### src/rtl/fetch_dispatch.sv
// Instruction fetch unit: requests cache lines, scans one word per cycle, resolves
// jumps and bgt branches locally, and queues issuable instructions for dispatch.
module fetch_dispatch #(
  parameter int WORD_W     = 32,
  parameter int LINE_WORDS = 32,
  parameter int PC_W       = 32,
  parameter int QDEPTH     = 8,
  parameter int REG_W      = 6
) (
  input  logic                         clk,
  input  logic                         rst,
  output logic                         line_req,
  output logic [PC_W-1:0]              line_addr,
  input  logic                         line_valid,
  input  logic [LINE_WORDS*WORD_W-1:0] line_data,
  output logic                         disp_valid,
  input  logic                         disp_ready,
  output logic [WORD_W-1:0]            disp_inst,
  output logic [PC_W-1:0]              disp_pc,
  output logic [REG_W-1:0]             rd_addr0,
  output logic [REG_W-1:0]             rd_addr1,
  input  logic                         rd_ready0,
  input  logic                         rd_ready1,
  input  logic signed [WORD_W-1:0]     rd_data0,
  input  logic signed [WORD_W-1:0]     rd_data1,
  output logic                         halted,
  output logic [$clog2(QDEPTH):0]      q_count
);
  localparam int WB    = WORD_W / 8;
  localparam int WB_W  = $clog2(WB);
  localparam int IDX_W = $clog2(LINE_WORDS);
  localparam int OFF_W = IDX_W + WB_W;
  localparam int QA_W  = $clog2(QDEPTH);
  localparam int CNT_W = QA_W + 1;
  localparam int JO_W  = WORD_W - 4;
  localparam logic [PC_W-1:0] PC_STEP   = PC_W'(WB);
  localparam logic [PC_W-1:0] LINE_MASK = PC_W'((1 << OFF_W) - 1);
  localparam logic [PC_W-1:0] TGT_MASK  = ~PC_W'(3);

  localparam logic [3:0] OP_HALT = 4'b0001, OP_ADD = 4'b1000, OP_MUL = 4'b1001;
  localparam logic [3:0] OP_BGT  = 4'b1010, OP_LW  = 4'b1100, OP_SW  = 4'b1101;
  localparam logic [3:0] OP_JUMP = 4'b1110, OP_MV  = 4'b1111;

  typedef enum logic [1:0] {REQ, SCAN, BR_WAIT, HALT} state_t;

  state_t                     state_reg, state_next;
  logic [PC_W-1:0]            pc_reg, pc_next;
  logic [IDX_W-1:0]           idx_reg, idx_next;
  logic [LINE_WORDS*WORD_W-1:0] line_reg;
  logic [REG_W-1:0]           rd_addr0_reg, rd_addr0_next, rd_addr1_reg, rd_addr1_next;
  logic                       halted_reg, halted_next;
  logic [QA_W-1:0]            head_reg, tail_reg;
  logic [CNT_W-1:0]           count_reg;
  logic [WORD_W-1:0]          fifo_inst [QDEPTH];
  logic [PC_W-1:0]            fifo_pc   [QDEPTH];

  logic [WORD_W-1:0] line_words [LINE_WORDS];
  logic [WORD_W-1:0] cur_inst;
  logic [3:0]        opcode;
  logic [PC_W-1:0]   pc_seq, jump_tgt, br_tgt;
  logic              last_word, is_issue, can_enq, enq, deq, line_take;

  // Word 0 of a line occupies the most significant bits.
  for (genvar gi = 0; gi < LINE_WORDS; gi++) begin : g_words
    assign line_words[gi] = line_reg[(LINE_WORDS-1-gi)*WORD_W +: WORD_W];
  end

  assign cur_inst  = line_words[idx_reg];
  assign opcode    = cur_inst[WORD_W-1 -: 4];
  assign last_word = (idx_reg == IDX_W'(LINE_WORDS - 1));
  assign pc_seq    = pc_reg + PC_STEP;
  assign jump_tgt  = (pc_reg + {{(PC_W-JO_W){cur_inst[JO_W-1]}}, cur_inst[JO_W-1:0]}) & TGT_MASK;
  assign br_tgt    = (pc_reg + {{(PC_W-16){cur_inst[15]}}, cur_inst[15:0]}) & TGT_MASK;
  assign is_issue  = (opcode == OP_ADD) || (opcode == OP_MUL) || (opcode == OP_LW) ||
                     (opcode == OP_SW)  || (opcode == OP_MV);
  assign deq       = disp_valid && disp_ready;
  // A full queue still accepts when the head leaves in the same cycle.
  assign can_enq   = (count_reg != CNT_W'(QDEPTH)) || deq;
  assign enq       = (state_reg == SCAN) && (is_issue || opcode == OP_HALT) && can_enq;
  assign line_take = (state_reg == REQ) && line_valid;

  always_ff @(posedge clk) begin
    if (rst) begin
      state_reg    <= REQ;
      pc_reg       <= '0;
      idx_reg      <= '0;
      line_reg     <= '0;
      rd_addr0_reg <= '0;
      rd_addr1_reg <= '0;
      halted_reg   <= 1'b0;
      head_reg     <= '0;
      tail_reg     <= '0;
      count_reg    <= '0;
    end else begin
      state_reg    <= state_next;
      pc_reg       <= pc_next;
      idx_reg      <= idx_next;
      rd_addr0_reg <= rd_addr0_next;
      rd_addr1_reg <= rd_addr1_next;
      halted_reg   <= halted_next;
      if (line_take) line_reg <= line_data;
      if (enq) tail_reg <= tail_reg + 1'b1;
      if (deq) head_reg <= head_reg + 1'b1;
      count_reg <= count_reg + CNT_W'(enq) - CNT_W'(deq);
    end
  end

  always_ff @(posedge clk) begin
    if (enq) begin
      fifo_inst[tail_reg] <= cur_inst;
      fifo_pc[tail_reg]   <= pc_reg;
    end
  end

  always_comb begin
    state_next    = state_reg;
    pc_next       = pc_reg;
    idx_next      = idx_reg;
    rd_addr0_next = rd_addr0_reg;
    rd_addr1_next = rd_addr1_reg;
    halted_next   = halted_reg;
    case (state_reg)
      REQ: begin
        if (line_valid) begin
          idx_next   = pc_reg[OFF_W-1:WB_W];
          state_next = SCAN;
        end
      end
      SCAN: begin
        if (opcode == OP_JUMP) begin
          pc_next    = jump_tgt;
          state_next = REQ;
        end else if (opcode == OP_BGT) begin
          rd_addr0_next = cur_inst[WORD_W-5 -: REG_W];
          rd_addr1_next = cur_inst[WORD_W-5-REG_W -: REG_W];
          state_next    = BR_WAIT;
        end else if (opcode == OP_HALT) begin
          if (can_enq) begin
            halted_next = 1'b1;
            state_next  = HALT;
          end
        end else if (!is_issue || can_enq) begin
          pc_next    = pc_seq;
          idx_next   = idx_reg + 1'b1;
          state_next = last_word ? REQ : SCAN;
        end
      end
      BR_WAIT: begin
        // Wait for older instructions to leave the queue so their producers are visible.
        if (count_reg == '0 && rd_ready0 && rd_ready1) begin
          if (rd_data0 > rd_data1) begin
            pc_next    = br_tgt;
            state_next = REQ;
          end else begin
            pc_next    = pc_seq;
            idx_next   = idx_reg + 1'b1;
            state_next = last_word ? REQ : SCAN;
          end
        end
      end
      default: state_next = HALT;
    endcase
  end

  always_comb begin
    line_req   = (state_reg == REQ) && !rst;
    line_addr  = pc_reg & ~LINE_MASK;
    disp_valid = (count_reg != '0);
    disp_inst  = disp_valid ? fifo_inst[head_reg] : '0;
    disp_pc    = disp_valid ? fifo_pc[head_reg] : '0;
    rd_addr0   = rd_addr0_reg;
    rd_addr1   = rd_addr1_reg;
    halted     = halted_reg;
    q_count    = count_reg;
  end
endmodule

### config.mk
export PLATFORM = ihp-sg13g2
export DESIGN_NAME = fetch_dispatch
export DESIGN_NICKNAME = d
export VERILOG_FILES = /design/src/rtl/fetch_dispatch.sv
export SDC_FILE = /design/constraint.sdc
export NUM_CORES = 2
export LEC_CHECK = 0
export BUFFER_PORTS_ARGS = -buffer_cell sg13g2_buf_1
export CORE_UTILIZATION = 40
export DETAILED_ROUTE_END_ITERATION = 16
export PLACE_DENSITY = 0.57
export SETUP_SLACK_MARGIN = 0.1
export SYNTH_ARGS = -nofsm -noshare
export SYNTH_HDL_FRONTEND = slang
export SYNTH_SLANG_ARGS = --single-unit
### constraint.sdc
create_clock -name clk -period 4.3 [get_ports clk]
set_input_delay 0.43 -clock clk [delete_from_list [all_inputs] [get_ports clk]]
set_output_delay 0.43 -clock clk [all_outputs]
set_load 0.05 [all_outputs]
# ---- Word-level counts from Yosys, hierarchy flattened
# Memory sizes are Yosys's and may differ from the RTL's. A register that Yosys moved wholly into a read port is not among the register bits.
# Cells that the tools add are included.
dict set report op_classes {
  add_sub_neg 8
  n_mux 36
  n_lt_le_gt_ge 2
  reduce_logical 26
  n_bitwise 3
  eq_ne 24
}
# operator n
set ops {}
lappend ops {{$mux 32} 10}
lappend ops {{$bmux 32 s5} 1}
lappend ops {{$add 32x32->32} 2}
lappend ops {{$pmux 32 s2} 1}
lappend ops {{$mux 5} 7}
lappend ops {{$add 32x3->32 const B} 1}
lappend ops {{$gt 32x32->1} 1}
lappend ops {{$eq 4x4->1 const B} 7}
lappend ops {{$pmux 5 s3} 1}
lappend ops {{$mux 2} 7}
lappend ops {{$mux 3} 4}
lappend ops {{$ne 2x2->1 const B} 6}
lappend ops {{$reduce_and 5->1} 2}
lappend ops {{$reduce_and 8->1} 1}
lappend ops {{$logic_and 1x1->1} 7}
lappend ops {{$logic_or 1x1->1} 7}
lappend ops {{$add 3x1->3 const B} 2}
lappend ops {{$ge 6x6->1 const B} 1}
lappend ops {{$ne 3x3->1 const B} 2}
lappend ops {{$not 5->6} 1}
lappend ops {{$pmux 2 s3} 1}
lappend ops {{$add 5x1->5 const B} 1}
lappend ops {{$eq 5x5->1 const B} 1}
lappend ops {{$ne 5x1->1 const B} 1}
lappend ops {{19 further kinds} 24}
dict set report word_totals {
  n_memories 2
  out_inout_bits 115
  wordCells 111
  in_bits 1094
  register_bits 1086
  mem_bits_rw 512
}
# name depth width rd rd_ports_with_merged_regs write_ports line_no
set memory_table {}
lappend memory_table {fifo_inst 8 32 1 1 1 54} ;# logic [WORD_W-1:0] fifo_inst [QDEPTH];
lappend memory_table {fifo_pc 8 32 1 1 1 55} ;# logic [PC_W-1:0] fifo_pc [QDEPTH];

# ---- Depth between registers and ports, before layout
dict set report depth {
  ltp_word 16
  depth_mapped 28
  mapped_depth_nobuf 18
}

# ---- Least setup slack after synthesis
# OpenSTA, ideal clock, no wires.
dict set report synth_timing {
  path_type {reg2reg}
  from {reg idx_reg[0]}
  to {reg pc_reg[28]}
  path_stages_with_launch 27
  n_path_buf 10
  setup_time_ps 126
  required_time_ps 4174
  setup_slack_ps 1019
  t_arrival_ps 3154
  period_less_slack_ps 3281
  path_cell_list {dfrbpq_1 buf_8 buf_16 buf_16 buf_8 mux4_1 a221oi_1 and3_2 buf_2 buf_8 xnor2_1 nand4_1 a21oi_2 a21oi_1 or3_1 buf_8 a221oi_1 buf_4 a221oi_1 or4_1 buf_8 a221oi_1 buf_4 nand2b_2 mux2_1 mux2_1 a21oi_1}
}
dict set report synth_via {
  elab_chain_len 13
  elab_cells_between_ends 28
  cone_classes {add/sub: 2; eq/ne: 11; mux: 7; bitwise: 1; reduce/logical: 7}
}
# item line_no
set synth_lines {}
lappend synth_lines {{start, declared} 48} ;# logic [IDX_W-1:0] idx_reg, idx_next;
lappend synth_lines {{start signal, assigned} 97} ;# idx_reg <= idx_next;
lappend synth_lines {{$not 5->6 (implied by the code) (*)} 68} ;# assign cur_inst = line_words[idx_reg];
lappend synth_lines {{$bmux 32 s5 (*)} 68}
lappend synth_lines {{$mux 32 (implied by the code) (*) (2 in series)} 68}
lappend synth_lines {{parallel branches: the longest is 9 deep, another holds $add 32x32->32} n/a}
lappend synth_lines {{end signal, assigned} 96} ;# pc_reg <= pc_next;
lappend synth_lines {{end, declared} 47} ;# logic [PC_W-1:0] pc_reg, pc_next;
# Every way passes the cells marked *. The select of a mux whose other input is x is not followed.
# A chain may end at the register's enable or synchronous reset.

# ---- Worst setup path in the final report
dict set report layout_timing {
  from {reg idx_reg[0]}
  to {reg pc_reg[31]}
}
# The elaborated chain is that of the path after synthesis.

==> metrics.md <==
| Metric | Value |
|---|---|
| Status | `complete, but fails checks` |
| Violated checks | `fanout limit` |
| Worst-path fanout max | `8` |
| Fillers | `20576` |
| Worst-Margin Slew | `761.4 ps` |
| Pin count of the biggest net entering global routing | `17` |
| Startpoint Class | `flop` |
| Crit. End Element | `flop` |
| FF-to-FF End | `pc_reg[31]` |
| Die height | `638.4 um` |
| Worst vdd ir | `10400 uV` |
| Mapped Area | `145600 sq um` |
| Setup CP Type | `flop to flop` |
| Initial antenna violation count | `17` |
| Final Max Tran Viols | `0` |
| CTS Buffer Depth | `4` |
| Unrepaired setup endpoints after global routing | `false` |
| Via count | `69586` |
| Relative slew margins | `69.63%` |
| Nets@finish | `12798` |
| Max FFs per register | `1024` |
| Sequential area share after synthesis | `53.25%` |
| CTS tree | `done` |
| Starting density of the core | `40.20%` |
| Hold Crit Depth | `3` |
| Max cap viols | `0` |
| Synth-to-layout area growth | `25.26%` |
| Routed vias/inst | `5.942` |
| Final period utilization | `91.25%` |
| P_leak | `12.18 uW` |
| Root buf cell | `buf_16` |
| Min Clock Period, post-route | `3924 ps` |
| H-tree levels | `5` |
| Critical-path top delay cell | `a21oi_1` |
| Gpl congestion | `0.6389` |
| DR pass1 iterations | `5` |
| Synth warnings | `1` |
| Average cell area after synthesis | `17.85 sq um` |
| Ports | `1209` |
| Final Util | `50.35%` |
| Tapcell count | `0` |
| Port Buffers | `1199` |
| WP data arrival | `4260 ps` |
| Setup slack, reg-to-reg | `380 ps` |
| Core box area | `362300 sq um` |
| Worst-Skew Late Latency | `470 ps` |
| Critical path's largest stage delay | `350 ps` |
| CTS buffer count | `247` |
| Metal2 wire length | `226400 um` |
| DR WL Metal3 | `201000 um` |
| Grt ovf | `0` |
| Worst R2R Start | `idx_reg[0]` |
| Distinct cells, synth | `43` |
| HP Start | `line_data[613]` |
| Hold Path Class | `primary input to flop` |
| Register bit total from synthesis | `1583` |
| Tot Pwr | `40320 uW` |
| DP HPWL | `378700 um` |
| DIE AREA | `407600 sq um` |
| CP dominant cell by count | `a21oi_1` |
| CP delay by family, top | `compound AO/OA/AOI/OAI gates` |
| Row cnt | `159` |
| Chip width | `638.4 um` |
| Avg WL per Cell | `38.07 um` |
| Final Hold Fails | `0` |
| WP data required | `4640 ps` |
| Worst clock skew | `28.45 ps` |
| Top_reg_cell synth | `dfrbpq_1` |
| Synth Instances | `8158` |
| Min Hold Slack | `143.7 ps` |
| Vias in the first global route | `69748` |
| Critical path buffers and inverters | `5` |
| CTS clk-pin slew, worst paths | `30 ps` |
| WHS Endpoint | `line_reg[613]` |
| F_max | `254.8 MHz` |
| # clock sinks | `1583` |
| Metal4 WL post-DR | `17850 um` |
| Gr usage total | `13.61%` |
| Worst reg-to-reg path cell count | `21` |
| Final setup violation count | `0` |
| Power per cell area | `221.0 nW/um^2` |
| CP Cell Sequence | `buf_8, buf_2, buf_4, buf_1, mux4_1, mux4_1, a21oi_1, inv_1, nand2_1, nand3_1, a21oi_2, a21oi_1, nand2_1, a21oi_1, nor4_1, or4_1, a221oi_1, nand2b_2, a221oi_1, mux2_1, a21oi_2` |
| DR DRC count | `0` |
| Initial drt markers | `4781` |
| Share of cells above drive strength 1 | `3.707%` |
| First-pass GRT wire length | `611700 um` |
| Detail Route Antenna Nets | `0` |
| Setup WS pre-CTS | `-56.32 ps` |
| Worst Slack Setup Final | `376.1 ps` |
| Max-fanout violation count | `1` |
| Final wirelength | `445900 um` |
## repair_timing
action | 4_1_cts | 5_1_grt
cloned | 0 | 0
hold buffers | 182 | 61
gates resized for setup | 7 | 34
pin swaps | 7 | 11
setup buffers | 4 | 6
setup endpoints to repair | 234 | 413
endpoints found under the hold margin | 182 | 61
## Yosys cell counts (45+ instances only)
master / count / area (sq um)
a21oi_1: 1169 / 10610
buf_1: 581 / 4217
buf_2: 132 / 1198
buf_4: 75 / 1089
dfrbpq_1: 1583 / 77550
inv_1: 63 / 342.9
mux2_1: 162 / 2939
mux4_1: 385 / 14670
nand2_1: 2664 / 19330
nand2b_1: 102 / 925.3
nand3_1: 45 / 408.2
nor2_1: 174 / 1263
nor2b_1: 59 / 535.2
o21ai_1: 558 / 5062
xnor2_1: 56 / 812.9
## metrics by stage
stage / TNS, ps / instances / instance area, sq um
2_1_floorplan: 0 / 9748 / 157200
3_3_place_gp: -32.02 / 11202 / 166700
3_5_place_dp: -544.3 / 11202 / 166700
4_1_cts: 0 / 11642 / 181300
5_1_grt: 0 / 11710 / 182400
6_report: 0 / 11711 / 182400
## tightest hold or removal path, cell delays in order
cell,delay (ps)
buf_1,50
nand2_1,40
a21oi_1,50
## placed cells by master (no fill, tap or decap), types with 25 or more instances in the layout
master         Yosys  layout
a21oi_1         1169    1167
a221oi_1          25      25
a22oi_1           33      33
and2_1            31      31
buf_1            581    2153
buf_16             3     253
buf_2            132      93
buf_4             75      32
dfrbpq_1        1583    1582
dlygate4sd3_1      0     243
inv_1             63      64
mux2_1           162     162
mux4_1           385     385
nand2_1         2664    2663
nand2b_1         102     102
nand3_1           45      45
nand4_1           28      28
nor2_1           174     174
nor2b_1           59      59
nor3_1            34      34
o21ai_1          558     558
tiehi              1    1583
xnor2_1           56      56
## logic make-up (layout without fill, tap and decap cells)
family	Yosys count	count (layout)	synth area share, %
AND/OR/NAND/NOR	3245	3245	16.97
buffers and inverters	899	2860	5.491
other	2	1594	0.009966
XOR/XNOR	71	71	0.7076
flip-flops	1583	1583	53.25
multiplexers	547	547	12.09
AO/OA/AOI/OAI	1811	1811	11.49
## where the power goes
group	switching [uW]	total, uW	internal [uW]
combinational	3260	5600	2340
clock	4620	13200	8560
sequential	367	21500	21200
## worst max-delay path by stage
stage | depth (start not counted) | endpoint | from | slack (ps)
global placement | 22 | pc_reg[29] | idx_reg[2] | -30
floorplan | 26 | pc_reg[28] | idx_reg[0] | 1020
finish | 21 | pc_reg[31] | idx_reg[0] | 380
CTS | 21 | pc_reg[30] | idx_reg[0] | 110
detailed placement | 18 | fifo_inst[0][7] | idx_reg[0] | -60
global route | 23 | pc_reg[29] | idx_reg[0] | 110
## layer usage
layer   part of all wire [%]  vias up  GRT usage, %
Metal2                    51    32869         32.55
Metal1                     -    34816             -
Metal4                   4.0       49        0.4319
Metal3                    45     1852         22.29
Metal5                  0.13        -       0.01906
## final cells by class
type,instances,area [sq um],share of cell area [%]
repair buffers,2540,21350,11.70
clock buffers,253,11480,6.290
multi-input cells,5674,60120,32.95
diodes,2,10.89,0.005967
tie cells,1592,11550,6.333
clock inverters,1,5.443,0.002984
flip-flops and latches,1583,77550,42.51
inverters,66,368.3,0.2019
Power figures use the tool's default switching activity.
